### src/rtl/maxnet_host_if.sv
// Job/result handshake bundle between a job source, a result sink and maxnet_host.
// The host-side driver uses the slave modport; the job source/result sink uses master.
interface maxnet_host_if #(
    parameter int N_IN   = 4,
    parameter int DATA_W = 8,
    parameter int RES_W  = 5
);
    logic                   job_valid;
    logic                   job_ready;
    logic [N_IN*DATA_W-1:0] job_data;
    logic                   res_valid;
    logic                   res_ready;
    logic [RES_W-1:0]       res_data;

    modport master (
        output job_valid, job_data, res_ready,
        input  job_ready, res_valid, res_data
    );

    modport slave (
        input  job_valid, job_data, res_ready,
        output job_ready, res_valid, res_data
    );
endinterface

### src/rtl/maxnet_host.sv
// Host-side driver for maxnet: load N_IN values into its input memory, pulse start, capture the winner.
// Optional WAIT abort counter enabled by defining MAXNET_HOST_TIMEOUT_EN.
module maxnet_host #(
    parameter int N_IN    = 4,
    parameter int DATA_W  = 8,
    parameter int RES_W   = 5,
    parameter int TIMEOUT = 1023
) (
    input  logic                    clk,
    input  logic                    rst,
    maxnet_host_if.slave            host,
    output logic                    mem_we,
    output logic [$clog2(N_IN)-1:0] mem_addr,
    output logic [DATA_W-1:0]       mem_wdata,
    output logic                    mn_start,
    input  logic                    mn_done,
    input  logic [RES_W-1:0]        mn_result,
    output logic                    busy,
    output logic                    timeout
);
    localparam int AW = $clog2(N_IN);

    typedef enum logic [2:0] {IDLE, LOAD, START, WAIT, OUT} state_t;

    state_t                 state_reg, state_next;
    logic [N_IN*DATA_W-1:0] job_reg, job_next;
    logic [DATA_W-1:0]      vals [N_IN];
    logic                   job_ready_reg, job_ready_next;
    logic                   mem_we_reg, mem_we_next;
    logic [AW-1:0]          mem_addr_reg, mem_addr_next, addr_inc;
    logic [DATA_W-1:0]      mem_wdata_reg, mem_wdata_next;
    logic                   mn_start_reg, mn_start_next;
    logic                   res_valid_reg, res_valid_next;
    logic [RES_W-1:0]       res_data_reg, res_data_next;
    logic                   busy_reg, busy_next;
    logic                   accept;
    logic                   last_write;
    logic                   wait_abort;

    genvar gi;
    generate
        for (gi = 0; gi < N_IN; gi++) begin : g_unpack
            assign vals[gi] = job_reg[gi*DATA_W +: DATA_W];
        end
    endgenerate

    assign addr_inc   = mem_addr_reg + 1'b1;
    assign last_write = (mem_addr_reg == AW'(N_IN - 1));

`ifdef MAXNET_HOST_TIMEOUT_EN
    localparam int CW = $clog2(TIMEOUT + 1);

    logic [CW-1:0] wait_cnt_reg;
    logic          timeout_reg;

    // Counter is 0 in the first WAIT cycle, so the abort fires at the end of the TIMEOUT-th cycle.
    assign wait_abort = (state_reg == WAIT) && !mn_done && (wait_cnt_reg == CW'(TIMEOUT - 1));

    always_ff @(posedge clk) begin
        if (!rst) begin
            wait_cnt_reg <= '0;
            timeout_reg  <= 1'b0;
        end else begin
            wait_cnt_reg <= (state_reg == WAIT) ? wait_cnt_reg + 1'b1 : '0;
            if (accept)
                timeout_reg <= 1'b0;
            else if (wait_abort)
                timeout_reg <= 1'b1;
        end
    end

    assign timeout = timeout_reg;
`else
    assign wait_abort = 1'b0;
    // Constant 0; the comparison only keeps TIMEOUT referenced in this build.
    assign timeout    = (TIMEOUT < 0);
`endif

    always_comb begin
        state_next     = state_reg;
        job_next       = job_reg;
        job_ready_next = job_ready_reg;
        mem_we_next    = 1'b0;
        mem_addr_next  = mem_addr_reg;
        mem_wdata_next = mem_wdata_reg;
        mn_start_next  = 1'b0;
        res_valid_next = res_valid_reg;
        res_data_next  = res_data_reg;
        accept         = 1'b0;

        case (state_reg)
            IDLE: begin
                job_ready_next = 1'b1;
                if (host.job_valid && job_ready_reg) begin
                    // Address 0 is issued straight from the bus so the first write lands at edge 1.
                    accept         = 1'b1;
                    job_next       = host.job_data;
                    job_ready_next = 1'b0;
                    mem_we_next    = 1'b1;
                    mem_addr_next  = '0;
                    mem_wdata_next = host.job_data[DATA_W-1:0];
                    state_next     = LOAD;
                end
            end
            LOAD: begin
                if (last_write) begin
                    mn_start_next = 1'b1;
                    state_next    = START;
                end else begin
                    mem_we_next    = 1'b1;
                    mem_addr_next  = addr_inc;
                    mem_wdata_next = vals[addr_inc];
                end
            end
            START: begin
                state_next = WAIT;
            end
            WAIT: begin
                if (mn_done) begin
                    res_data_next  = mn_result;
                    res_valid_next = 1'b1;
                    state_next     = OUT;
                end else if (wait_abort) begin
                    res_data_next  = '1;
                    res_valid_next = 1'b1;
                    state_next     = OUT;
                end
            end
            OUT: begin
                if (host.res_ready) begin
                    res_valid_next = 1'b0;
                    job_ready_next = 1'b1;
                    state_next     = IDLE;
                end
            end
            default: begin
                state_next = IDLE;
            end
        endcase

        busy_next = (state_next != IDLE);
    end

    always_ff @(posedge clk) begin
        if (!rst) begin
            state_reg     <= IDLE;
            job_reg       <= '0;
            job_ready_reg <= 1'b0;
            mem_we_reg    <= 1'b0;
            mem_addr_reg  <= '0;
            mem_wdata_reg <= '0;
            mn_start_reg  <= 1'b0;
            res_valid_reg <= 1'b0;
            res_data_reg  <= '0;
            busy_reg      <= 1'b0;
        end else begin
            state_reg     <= state_next;
            job_reg       <= job_next;
            job_ready_reg <= job_ready_next;
            mem_we_reg    <= mem_we_next;
            mem_addr_reg  <= mem_addr_next;
            mem_wdata_reg <= mem_wdata_next;
            mn_start_reg  <= mn_start_next;
            res_valid_reg <= res_valid_next;
            res_data_reg  <= res_data_next;
            busy_reg      <= busy_next;
        end
    end

    assign host.job_ready = job_ready_reg;
    assign host.res_valid = res_valid_reg;
    assign host.res_data  = res_data_reg;
    assign mem_we         = mem_we_reg;
    assign mem_addr       = mem_addr_reg;
    assign mem_wdata      = mem_wdata_reg;
    assign mn_start       = mn_start_reg;
    assign busy           = busy_reg;
endmodule

### src/flat_wrapper.sv
// flat-port wrapper written by rule: the top's interface ports become plain ports
module maxnet_host_flat 
#(
    parameter int N_IN    = 4,
    parameter int DATA_W  = 8,
    parameter int RES_W   = 5,
    parameter int TIMEOUT = 1023
)
  (clk, rst, mem_we, mem_addr, mem_wdata, mn_start, mn_done, mn_result, busy, timeout, host_job_valid, host_job_data, host_res_ready, host_job_ready, host_res_valid, host_res_data);
  maxnet_host_if #(.N_IN(N_IN), .DATA_W(DATA_W), .RES_W(RES_W)) host_i ();
  input  logic clk;
  input  logic rst;
  output logic mem_we;
  output logic [$clog2(N_IN)-1:0] mem_addr;
  output logic [DATA_W-1:0] mem_wdata;
  output logic mn_start;
  input  logic mn_done;
  input  logic [RES_W-1:0] mn_result;
  output logic busy;
  output logic timeout;
  input wire logic [$bits(host_i.job_valid)-1:0] host_job_valid;
  input wire logic [$bits(host_i.job_data)-1:0] host_job_data;
  input wire logic [$bits(host_i.res_ready)-1:0] host_res_ready;
  output wire logic [$bits(host_i.job_ready)-1:0] host_job_ready;
  output wire logic [$bits(host_i.res_valid)-1:0] host_res_valid;
  output wire logic [$bits(host_i.res_data)-1:0] host_res_data;
  assign host_i.job_valid = host_job_valid;
  assign host_i.job_data = host_job_data;
  assign host_i.res_ready = host_res_ready;
  assign host_job_ready = host_i.job_ready;
  assign host_res_valid = host_i.res_valid;
  assign host_res_data = host_i.res_data;
  maxnet_host #(.N_IN(N_IN), .DATA_W(DATA_W), .RES_W(RES_W), .TIMEOUT(TIMEOUT)) u_core (.clk(clk), .rst(rst), .host(host_i), .mem_we(mem_we), .mem_addr(mem_addr), .mem_wdata(mem_wdata), .mn_start(mn_start), .mn_done(mn_done), .mn_result(mn_result), .busy(busy), .timeout(timeout));
endmodule
### config.mk
export PLATFORM = asap7
export DESIGN_NAME = maxnet_host_flat
export DESIGN_NICKNAME = d
export VERILOG_FILES = /design/src/rtl/maxnet_host_if.sv /design/src/rtl/maxnet_host.sv /design/src/flat_wrapper.sv
export SDC_FILE = /design/constraint.sdc
export NUM_CORES = 1
export LEC_CHECK = 0
export BUFFER_PORTS_ARGS = -buffer_cell BUFx2_ASAP7_75t_R
export CELL_PAD_IN_SITES_DETAIL_PLACEMENT = 1
export CELL_PAD_IN_SITES_GLOBAL_PLACEMENT = 1
export CORE_MARGIN = 1.2
export CORE_UTILIZATION = 30
export CORNER = BC
export CTS_BUF_LIST = BUFx8_ASAP7_75t_R
export CTS_CLUSTER_DIAMETER = 50
export DETAILED_ROUTE_END_ITERATION = 8
export GPL_TIMING_DRIVEN = 0
export HOLD_SLACK_MARGIN = 15.0
export PLACE_DENSITY = 0.72
export SYNTH_ARGS = -nofsm -noshare
export SYNTH_HDL_FRONTEND = slang
export SYNTH_SLANG_ARGS = --single-unit
### constraint.sdc
# times in ps, capacitances in fF
create_clock -name clk -period 190 [get_ports clk]
set_input_delay 38 -clock clk [delete_from_list [all_inputs] [get_ports clk]]
set_output_delay 38 -clock clk [all_outputs]
set_load 1 [all_outputs]
==> out/qor.csv, run 1 <==
stage,metric,value,unit
yosys,synth_top_area_share,42.0,%
yosys,synth_seq_cells,47,
floorplan,die_area,165,sq um
placement,postPlaceCellArea,39.3,sq um
yosys,ys_seq_area_share,42.0,%
worst_hold_path,hold_class,in2reg,
final_layout,utilization,38.1,%
placement,portBuffers,61,
grt,grt_pass1_wl,1.17,mm
sta,period_share,95.4,%
grt,grt_max_degree,16,
worst_setup_path,cpMostUsedCell,BUFx3,
worst_setup_path,crit_fanout,10,
clock_network,clockRootBuffer,BUFx8,
drt,drt_pre_antenna_iters,4,
final_layout,layout-drive-gt1-share,47.1,%
worst_setup_path,end_kind,output pin,
worst_setup_path,cp_num_buf_inv,4,
final_layout,largest_reg_flops,24,
clock_network,clock_latency,39,ps
yosys,synth_ff_type,DFFHQNx1,
floorplan,coreArea,106,sq um
pwr,power_leakage,25.9,nW
sta,fmaxAchievable,5.52,GHz
worst_setup_path,worstSetupStartpointType,register,
pwr,power,0.897,mW
drt,wirelength,738,um
drt,drtIter0Drc,51,
pwr,ir_worst_vdd,6.47,mV
drt,wl_per_cell,1.93,um
drt,viasPerCell,6.39,
sta,tightestPinTransition,43.2,ps
final_layout,synthToLayoutAreaGrowth,24.3,%
worst_setup_path,rr_worst_depth,7,
worst_setup_path,max_stage_delay,37,ps
drt,m3WireLength,332,um
placement,place.gp.congestion,0.555,
placement,place_inst,374,
drt,wl_m2,319,um
sta,rsz0062_at_grt,false,
placement,dp_slack,9.07,ps
yosys,syn_inst,237,
clock_network,htree_levels,2,
drt,vias,2440,
yosys,syn_area_per_cell,0.138,sq um
clock_network,cts_tree,built,
sta,drv_slew,0,
worst_setup_path,r2r_setup_slack,11,ps
drt,drc_errors,0,
clock_network,cts_setup_buffers,0,
job,max_cap_viol_count,0,
worst_setup_path,worstPathRequired,152,ps
final_layout,multi_input_area,15.2,sq um
clock_network,clk_pin_slew_worst_paths,17,ps
grt,track_usage,5.53,%
final_layout,layout.cells.non_filler,382,
floorplan,std_cell_rows,38,
sta,fin_ws,8.71,ps
yosys,yosysUniqueCellTypes,29,
grt,grt_pass1_vias,2494,
worst_setup_path,r2r-end,u_core.job_reg[24],
drt,drtAntennaViolNets,0,
clock_network,cts_buffer_depth,2,
sta,hold_viol,0,
final_layout,nFillCells,662,
final_layout,register_area,13.7,sq um
floorplan,die_w,12.8,um
worst_hold_path,whs_path_depth,2,
worst_hold_path,whs_endpoint,u_core.job_reg[23],
worst_hold_path,hp-start,host_job_data[23],
run_status,outcome,finished clean,
floorplan,io_pins,63,
sta,min_period,181,ps
final_layout,diodes,0,
grt,grt.overflow.total,0,
sta,hold_ws,18.0,ps
worst_setup_path,path_cells,"BUFx3, INVx1, BUFx3, BUFx2",
sta,tns,0,ps
yosys,async_reset_ff_share,0,%
clock_network,numClockSinks,47,
final_layout,fin_area,40.6,sq um
yosys,yosysMostFrequentCell,DFFHQNx1,
yosys,synth_warnings,1,
yosys,synth_common_cells,"DFFHQNx1 (47), OA211x2 (32), INVx1 (30), NAND2x1 (24), AO21x1 (15)",
worst_setup_path,cp_slowest_cell,DFFHQNx1,
worst_setup_path,worstPathArrival,143,ps
worst_setup_path,reg2reg_from,u_core.state_reg[2],
worst_setup_path,crit_type,reg2out,
drt,wl_m4,52,um
yosys,synth.largest_area_cell,DFFHQNx1,
placement,place_hpwl,583,um
sta,slew_headroom,86.5,%
yosys,synthesis.area,32.6,sq um
floorplan,die_h,12.8,um
final_layout,nets,347,
yosys,synth_area_leaders,"DFFHQNx1 (42%), OA211x2 (11%), NAND2x1 (6.4%), OA221x2 (5.0%), AO21x1 (4.0%)",
clock_network,cts_made_buffers,5,
sta,setup_viol,0,
pwr,power.density,22100,nW/um^2
sta,skew,2.48,ps
worst_setup_path,critPathTopFamily,buffers and inverters,
yosys,synth_nets,279,
floorplan,start_util,30.7,%
==> what timing repair did <==
action | CTS | global route
gates resized for setup | 0 | 1
hold buffers | 0 | 0
setup endpoints to repair | 0 | 1
==> report_power, final <==
group | internal [mW] | total, mW | switching (mW)
logic | 0.0996 | 0.183 | 0.0833
clock network | 0.151 | 0.287 | 0.137
registers | 0.412 | 0.427 | 0.0148
==> cells by family after synthesis <==
group / after synthesis / synth area share (%)
AND/OR/NAND/NOR: 60 / 17.2
flip-flops: 47 / 42.0
other: 1 / 0.134
AO/OA/AOI/OAI: 76 / 29.4
buffers and inverters: 53 / 11.3
==> worst reg2reg max path, stage by stage (launching register included) <==
cell and delay, ps:
DFFHQNx1 43, BUFx6f 18, NAND2x1 18, OR3x1 28, BUFx6f 18, BUFx12f 17, NAND2x1 11, OA211x2 20
==> cells in the final DEF (no fill, tap or decap), types with 5 or more instances in the layout <==
master    Yosys  layout
OA221x2       7       7
OR4x1         9       9
DFFHQNx1     47      47
AO22x1        7       7
BUFx2         8      68
OA211x2      32      32
AOI22x1       7       7
BUFx6f        6       6
OR2x2         5       5
NAND2x1      24      24
BUFx3         6       7
OR3x1         5       5
INVx1        30      30
BUFx8         0       6
AO21x1       15      15
==> worst max-delay path by stage <==
stage	endpoint	from	slack (ps)	cells past startpoint
5_1_grt	host_job_ready	u_core.host.job_ready	4	4
2_1_floorplan	u_core.job_reg[27]	u_core.state_reg[2]	19	7
3_5_place_dp	u_core.job_reg[27]	u_core.state_reg[2]	9	7
4_1_cts	host_job_ready	u_core.host.job_ready	4	4
6_report	host_job_ready	u_core.host.job_ready	9	4
3_3_place_gp	u_core.job_reg[28]	u_core.state_reg[2]	9	7
==> per-layer routing <==
metal | GRT usage [%] | part of all wire [%]
M2 | 12.1 | 43
M3 | 10.8 | 45
M4 | 2.23 | 7.0
M5 | 1.87 | 4.6
M6 | 0 | 0
M7 | 0 | 0
==> area by class of cell <==
cell class,count,area share (%)
buffer,21,5.57
clock buffer,6,2.59
clock inverter,2,0.467
inverter,32,3.52
multi-input combinational,136,37.5
sequential,47,33.8
tap,76,5.46
tie,1,0.108
timing repair buffer,61,11.0
Note: power is estimated with default switching activity, not from simulation.
==> run 2, diff against run 1 <==
clock period = 210 ps   (was 190 ps; I/O delays follow)
==> out/qor.csv, run 2 (synthesized netlist as in run 1, its figures left out) <==
stage,metric,value,unit
run_status,outcome,finished clean,
clock_network,cts-resized-gates,0,
sta,hold_viol,0,
worst_setup_path,crit_path_end,host_job_ready,
sta,hold_ws,22.0,ps
worst_setup_path,path_depth,4,
sta,slew_headroom,86.5,%
worst_setup_path,r2r_setup_slack,31,ps
clock_network,clk_pin_slew_worst_paths,17,ps
worst_setup_path,worstSetupStartpointType,register,
pwr,ir_worst_vdd,5.85,mV
clock_network,clockRootBuffer,BUFx8,
floorplan,die_w,12.8,um
sta,fmaxAchievable,5.27,GHz
drt,viasPerCell,6.39,
drt,wirelength,738,um
sta,setup_viol,0,
job,max_cap_viol_count,0,
final_layout,final_common_cell,BUFx2,
worst_hold_path,hold_class,in2reg,
drt,drt_pre_antenna_iters,4,
sta,skew,2.48,ps
placement,place.gp.congestion,0.555,
pwr,power.density,20000,nW/um^2
worst_setup_path,crit_type,reg2out,
worst_setup_path,cp_slowest_cell,DFFHQNx1,
floorplan,coreArea,106,sq um
drt,drc_errors,0,
worst_setup_path,critPathTopFamily,buffers and inverters,
worst_setup_path,cp_num_buf_inv,4,
worst_setup_path,worstPathArrival,148,ps
final_layout,layout-drive-gt1-share,47.1,%
grt,grt.overflow.total,0,
clock_network,htree_levels,2,
final_layout,nets,347,
final_layout,synthToLayoutAreaGrowth,24.2,%
drt,drtIter0Drc,51,
placement,dp_slack,29.1,ps
clock_network,hold_buffers,0,
worst_setup_path,max_stage_delay,36,ps
grt,grt_pass1_wl,1.17,mm
final_layout,utilization,38.1,%
sta,period_share,90.3,%
clock_network,numClockSinks,47,
final_layout,nFillCells,661,
floorplan,std_cell_rows,38,
floorplan,die_h,12.8,um
clock_network,cts_setup_buffers,0,
worst_setup_path,reg2reg_from,u_core.state_reg[2],
floorplan,die_area,165,sq um
clock_network,clock_latency,39,ps
grt,grt_max_degree,16,
final_layout,register_area,13.7,sq um
pwr,power_leakage,25.9,nW
worst_setup_path,path_cells,"BUFx2, INVx1, BUFx3, BUFx2",
drt,drtAntennaViolNets,0,
final_layout,diodes,0,
sta,fin_ws,20.3,ps
sta,drv_slew,0,
sta,tightestPinTransition,43.2,ps
worst_setup_path,end_kind,output pin,
drt,wl_per_cell,1.93,um
floorplan,io_pins,63,
drt,vias,2440,
clock_network,cts_buffer_depth,2,
worst_setup_path,cpMostUsedCell,BUFx2,
final_layout,largest_reg_flops,24,
clock_network,cts_tree,built,
final_layout,multi_input_area,15.2,sq um
clock_network,cts_made_buffers,5,
placement,place_hpwl,583,um
final_layout,final_cell_mix,"BUFx2 (69), DFFHQNx1 (47), OA211x2 (32)",
placement,portBuffers,61,
sta,min_period,190,ps
worst_setup_path,worstPathRequired,168,ps
grt,track_usage,5.53,%
grt,grt_pass1_vias,2494,
sta,rsz0062_at_grt,false,
worst_setup_path,rr_worst_depth,7,
worst_setup_path,r2r-end,u_core.job_reg[24],
worst_setup_path,crit_fanout,10,
sta,tns,0,ps
worst_setup_path,startpoint,u_core.host.job_ready,
floorplan,start_util,30.7,%
run 2: cell types whose count changed in the layout (fill, tap and decap cells not counted):
cell and change:
BUFx2 +1, BUFx3 -1
run 2: cell type report:
type | count | share of cell area (%)
tie cells | 1 | 0.108
repair buffers | 61 | 11.0
multi-input cells | 136 | 37.5
plain buffers | 21 | 5.54
clock inverters | 2 | 0.467
inverters | 32 | 3.52
flip-flops and latches | 47 | 33.8
well taps | 76 | 5.47
clock buffers | 6 | 2.59
run 2: routing by layer:
metal,global-route usage (%),wire [um],vias up
M1,-,-,972
M2,12.1,319,1312
M3,10.8,332,112
M4,2.23,52,42
M5,1.87,34,2
M6,0,0,0
M7,0,0,-
run 2: worst min path at each step:
| stage | startpoint | to | cells past startpoint |
|---|---|---|---|
| 2_1_floorplan | u_core.host.res_valid | u_core.host.res_valid | 1 |
| 3_3_place_gp | u_core.host.res_valid | u_core.host.res_valid | 1 |
| 3_5_place_dp | u_core.host.res_valid | u_core.host.res_valid | 1 |
| 4_1_cts | host_job_data[28] | u_core.job_reg[28] | 2 |
| 5_1_grt | host_job_data[23] | u_core.job_reg[23] | 2 |
| 6_report | host_job_data[23] | u_core.job_reg[23] | 2 |
run 2: report_power, final:
group	internal [mW]	total [mW]	switching (mW)
Combinational	0.0898	0.165	0.0754
Sequential	0.373	0.386	0.0133
Clock	0.136	0.260	0.124
run 2: metrics by stage:
step           power [mW]  std cells  area (sq um)
4_1_cts             0.817        382          40.5
3_3_place_gp        0.563        374          39.3
3_5_place_dp        0.564        374          39.3
2_1_floorplan       0.521        237          32.6
6_report            0.812        382          40.5
5_1_grt             0.835        382          40.5
==> run 3, diff against run 2 <==
CORE_MARGIN = unset   (was 1.2)
CTS_BUF_LIST = unset   (was BUFx8_ASAP7_75t_R)
==> out/qor.csv, run 3 (synthesized netlist as in run 1, its figures left out) <==
stage,metric,value,unit
drt,drc_errors,0,
worst_setup_path,rr_worst_depth,7,
worst_setup_path,r2r_setup_slack,27,ps
final_layout,layout-drive-gt1-share,50.9,%
sta,hold_ws,17.8,ps
pwr,power_leakage,26.4,nW
final_layout,synthToLayoutAreaGrowth,28.1,%
drt,wl_per_cell,1.84,um
final_layout,final_cell_mix,"BUFx2 (99), DFFHQNx1 (47), OA211x2 (32)",
pwr,power.density,17800,nW/um^2
floorplan,std_cell_rows,38,
worst_setup_path,r2r-end,u_core.job_reg[25],
drt,viasPerCell,6.22,
clock_network,cts_buffer_depth,2,
worst_setup_path,path_cells,"BUFx2, INVx1, BUFx3, BUFx2",
sta,tns,0,ps
drt,drt_pre_antenna_iters,4,
grt,grt_pass1_vias,2442,
worst_setup_path,reg2reg_from,u_core.state_reg[2],
floorplan,die_w,12.4,um
sta,fin_ws,9.65,ps
clock_network,clockRootBuffer,BUFx2,
sta,period_share,95.4,%
drt,wirelength,746,um
sta,slew_headroom,85.8,%
worst_setup_path,crit_fanout,10,
final_layout,largest_reg_flops,24,
sta,tightestPinTransition,45.5,ps
worst_setup_path,worstPathRequired,168,ps
grt,grt_pass1_wl,1.17,mm
clock_network,clk_pin_slew_worst_paths,34,ps
sta,min_period,200,ps
floorplan,die_h,12.4,um
worst_setup_path,cpMostUsedCell,BUFx2,
final_layout,nFillCells,679,
clock_network,numClockSinks,47,
worst_setup_path,crit_type,reg2out,
pwr,ir_worst_vdd,5.68,mV
worst_setup_path,max_stage_delay,40,ps
worst_hold_path,whs_endpoint,u_core.job_reg[31],
placement,place_hpwl,573,um
floorplan,io_pins,63,
drt,drtAntennaViolNets,0,
run_status,outcome,finished clean,
drt,vias,2525,
sta,skew,4.98,ps
worst_setup_path,worstPathArrival,158,ps
clock_network,clock_latency,43,ps
worst_setup_path,end_kind,output pin,
grt,track_usage,6.01,%
clock_network,cts_made_buffers,5,
final_layout,final_common_cell,BUFx2,
grt,grt.overflow.total,0,
floorplan,die_area,155,sq um
grt,grt_max_degree,15,
sta,drv_slew,0,
final_layout,nets,372,
worst_setup_path,cp_slowest_cell,DFFHQNx1,
clock_network,cts_setup_buffers,0,
final_layout,register_area,13.7,sq um
sta,rsz0062_at_grt,false,
sta,setup_viol,0,
clock_network,cts_tree,built,
sta,fmaxAchievable,4.99,GHz
floorplan,coreArea,106,sq um
final_layout,multi_input_area,15.2,sq um
pwr,power,0.744,mW
final_layout,diodes,0,
worst_hold_path,hp-start,host_job_data[31],
worst_setup_path,worstSetupStartpointType,register,
worst_setup_path,critPathTopFamily,buffers and inverters,
placement,dp_slack,28.2,ps
job,max_cap_viol_count,0,
clock_network,htree_levels,2,
worst_setup_path,cp_num_buf_inv,4,
sta,hold_viol,0,
placement,place.gp.congestion,0.544,
placement,portBuffers,61,
placement,postPlaceCellArea,39.3,sq um
final_layout,fin_area,41.8,sq um
worst_hold_path,whs_path_depth,2,
floorplan,start_util,30.7,%
worst_hold_path,hold_class,in2reg,
drt,drtIter0Drc,45,
==> run 3: where the power goes <==
part,switching (mW),leakage (nW),total [mW],internal [mW]
registers,0.0132,7.66,0.385,0.371
clock network,0.114,0.527,0.183,0.0693
logic,0.0781,18.2,0.176,0.0975
total,0.205,26.4,0.744,0.538
==> run 3: per-layer routing <==
layer / vias to the layer above / global-route usage (%) / wire [um] / share of wire [%]
M1: 1021 / - / - / -
M2: 1349 / 13.3 / 307 / 41
M4: 42 / 2.34 / 56 / 7.5
M7: - / 0 / 0 / 0
M5: 0 / 2.31 / 38 / 5.1
M6: 0 / 0 / 0 / 0
M3: 113 / 11.5 / 343 / 46
==> run 3: how the worst max path moves through the flow <==
stage,startpoint,endpoint,depth (start not counted)
after floorplan,u_core.state_reg[2],u_core.job_reg[27],7
after global placement,u_core.state_reg[2],u_core.job_reg[29],7
after detailed placement,u_core.state_reg[2],u_core.job_reg[29],7
after CTS,u_core.host.job_ready,host_job_ready,4
after global routing,u_core.host.job_ready,host_job_ready,4
final,u_core.host.job_ready,host_job_ready,4
==> run 3: per-stage QoR <==
step / cells / util (%)
2_1_floorplan: 237 / -
3_3_place_gp: 374 / 37.0
3_5_place_dp: 374 / 37.0
4_1_cts: 381 / 37.6
5_1_grt: 406 / 39.3
6_report: 406 / 39.3
==> run 3: what timing repair did <==
action | CTS | global route
hold buffers | 0 | 25
hold endpoints to repair | 0 | 25
gates resized for setup | 0 | 0
==> run 3: final cells by class <==
type / count / area share, %
Multi-Input combinational cell: 136 / 36.4
Sequential cell: 47 / 32.8
Timing Repair Buffer: 86 / 15.0
Buffer: 21 / 5.37
Tap cell: 76 / 5.30
Inverter: 32 / 3.42
Clock buffer: 6 / 1.43
Clock inverter: 1 / 0.244
Tie cell: 1 / 0.105
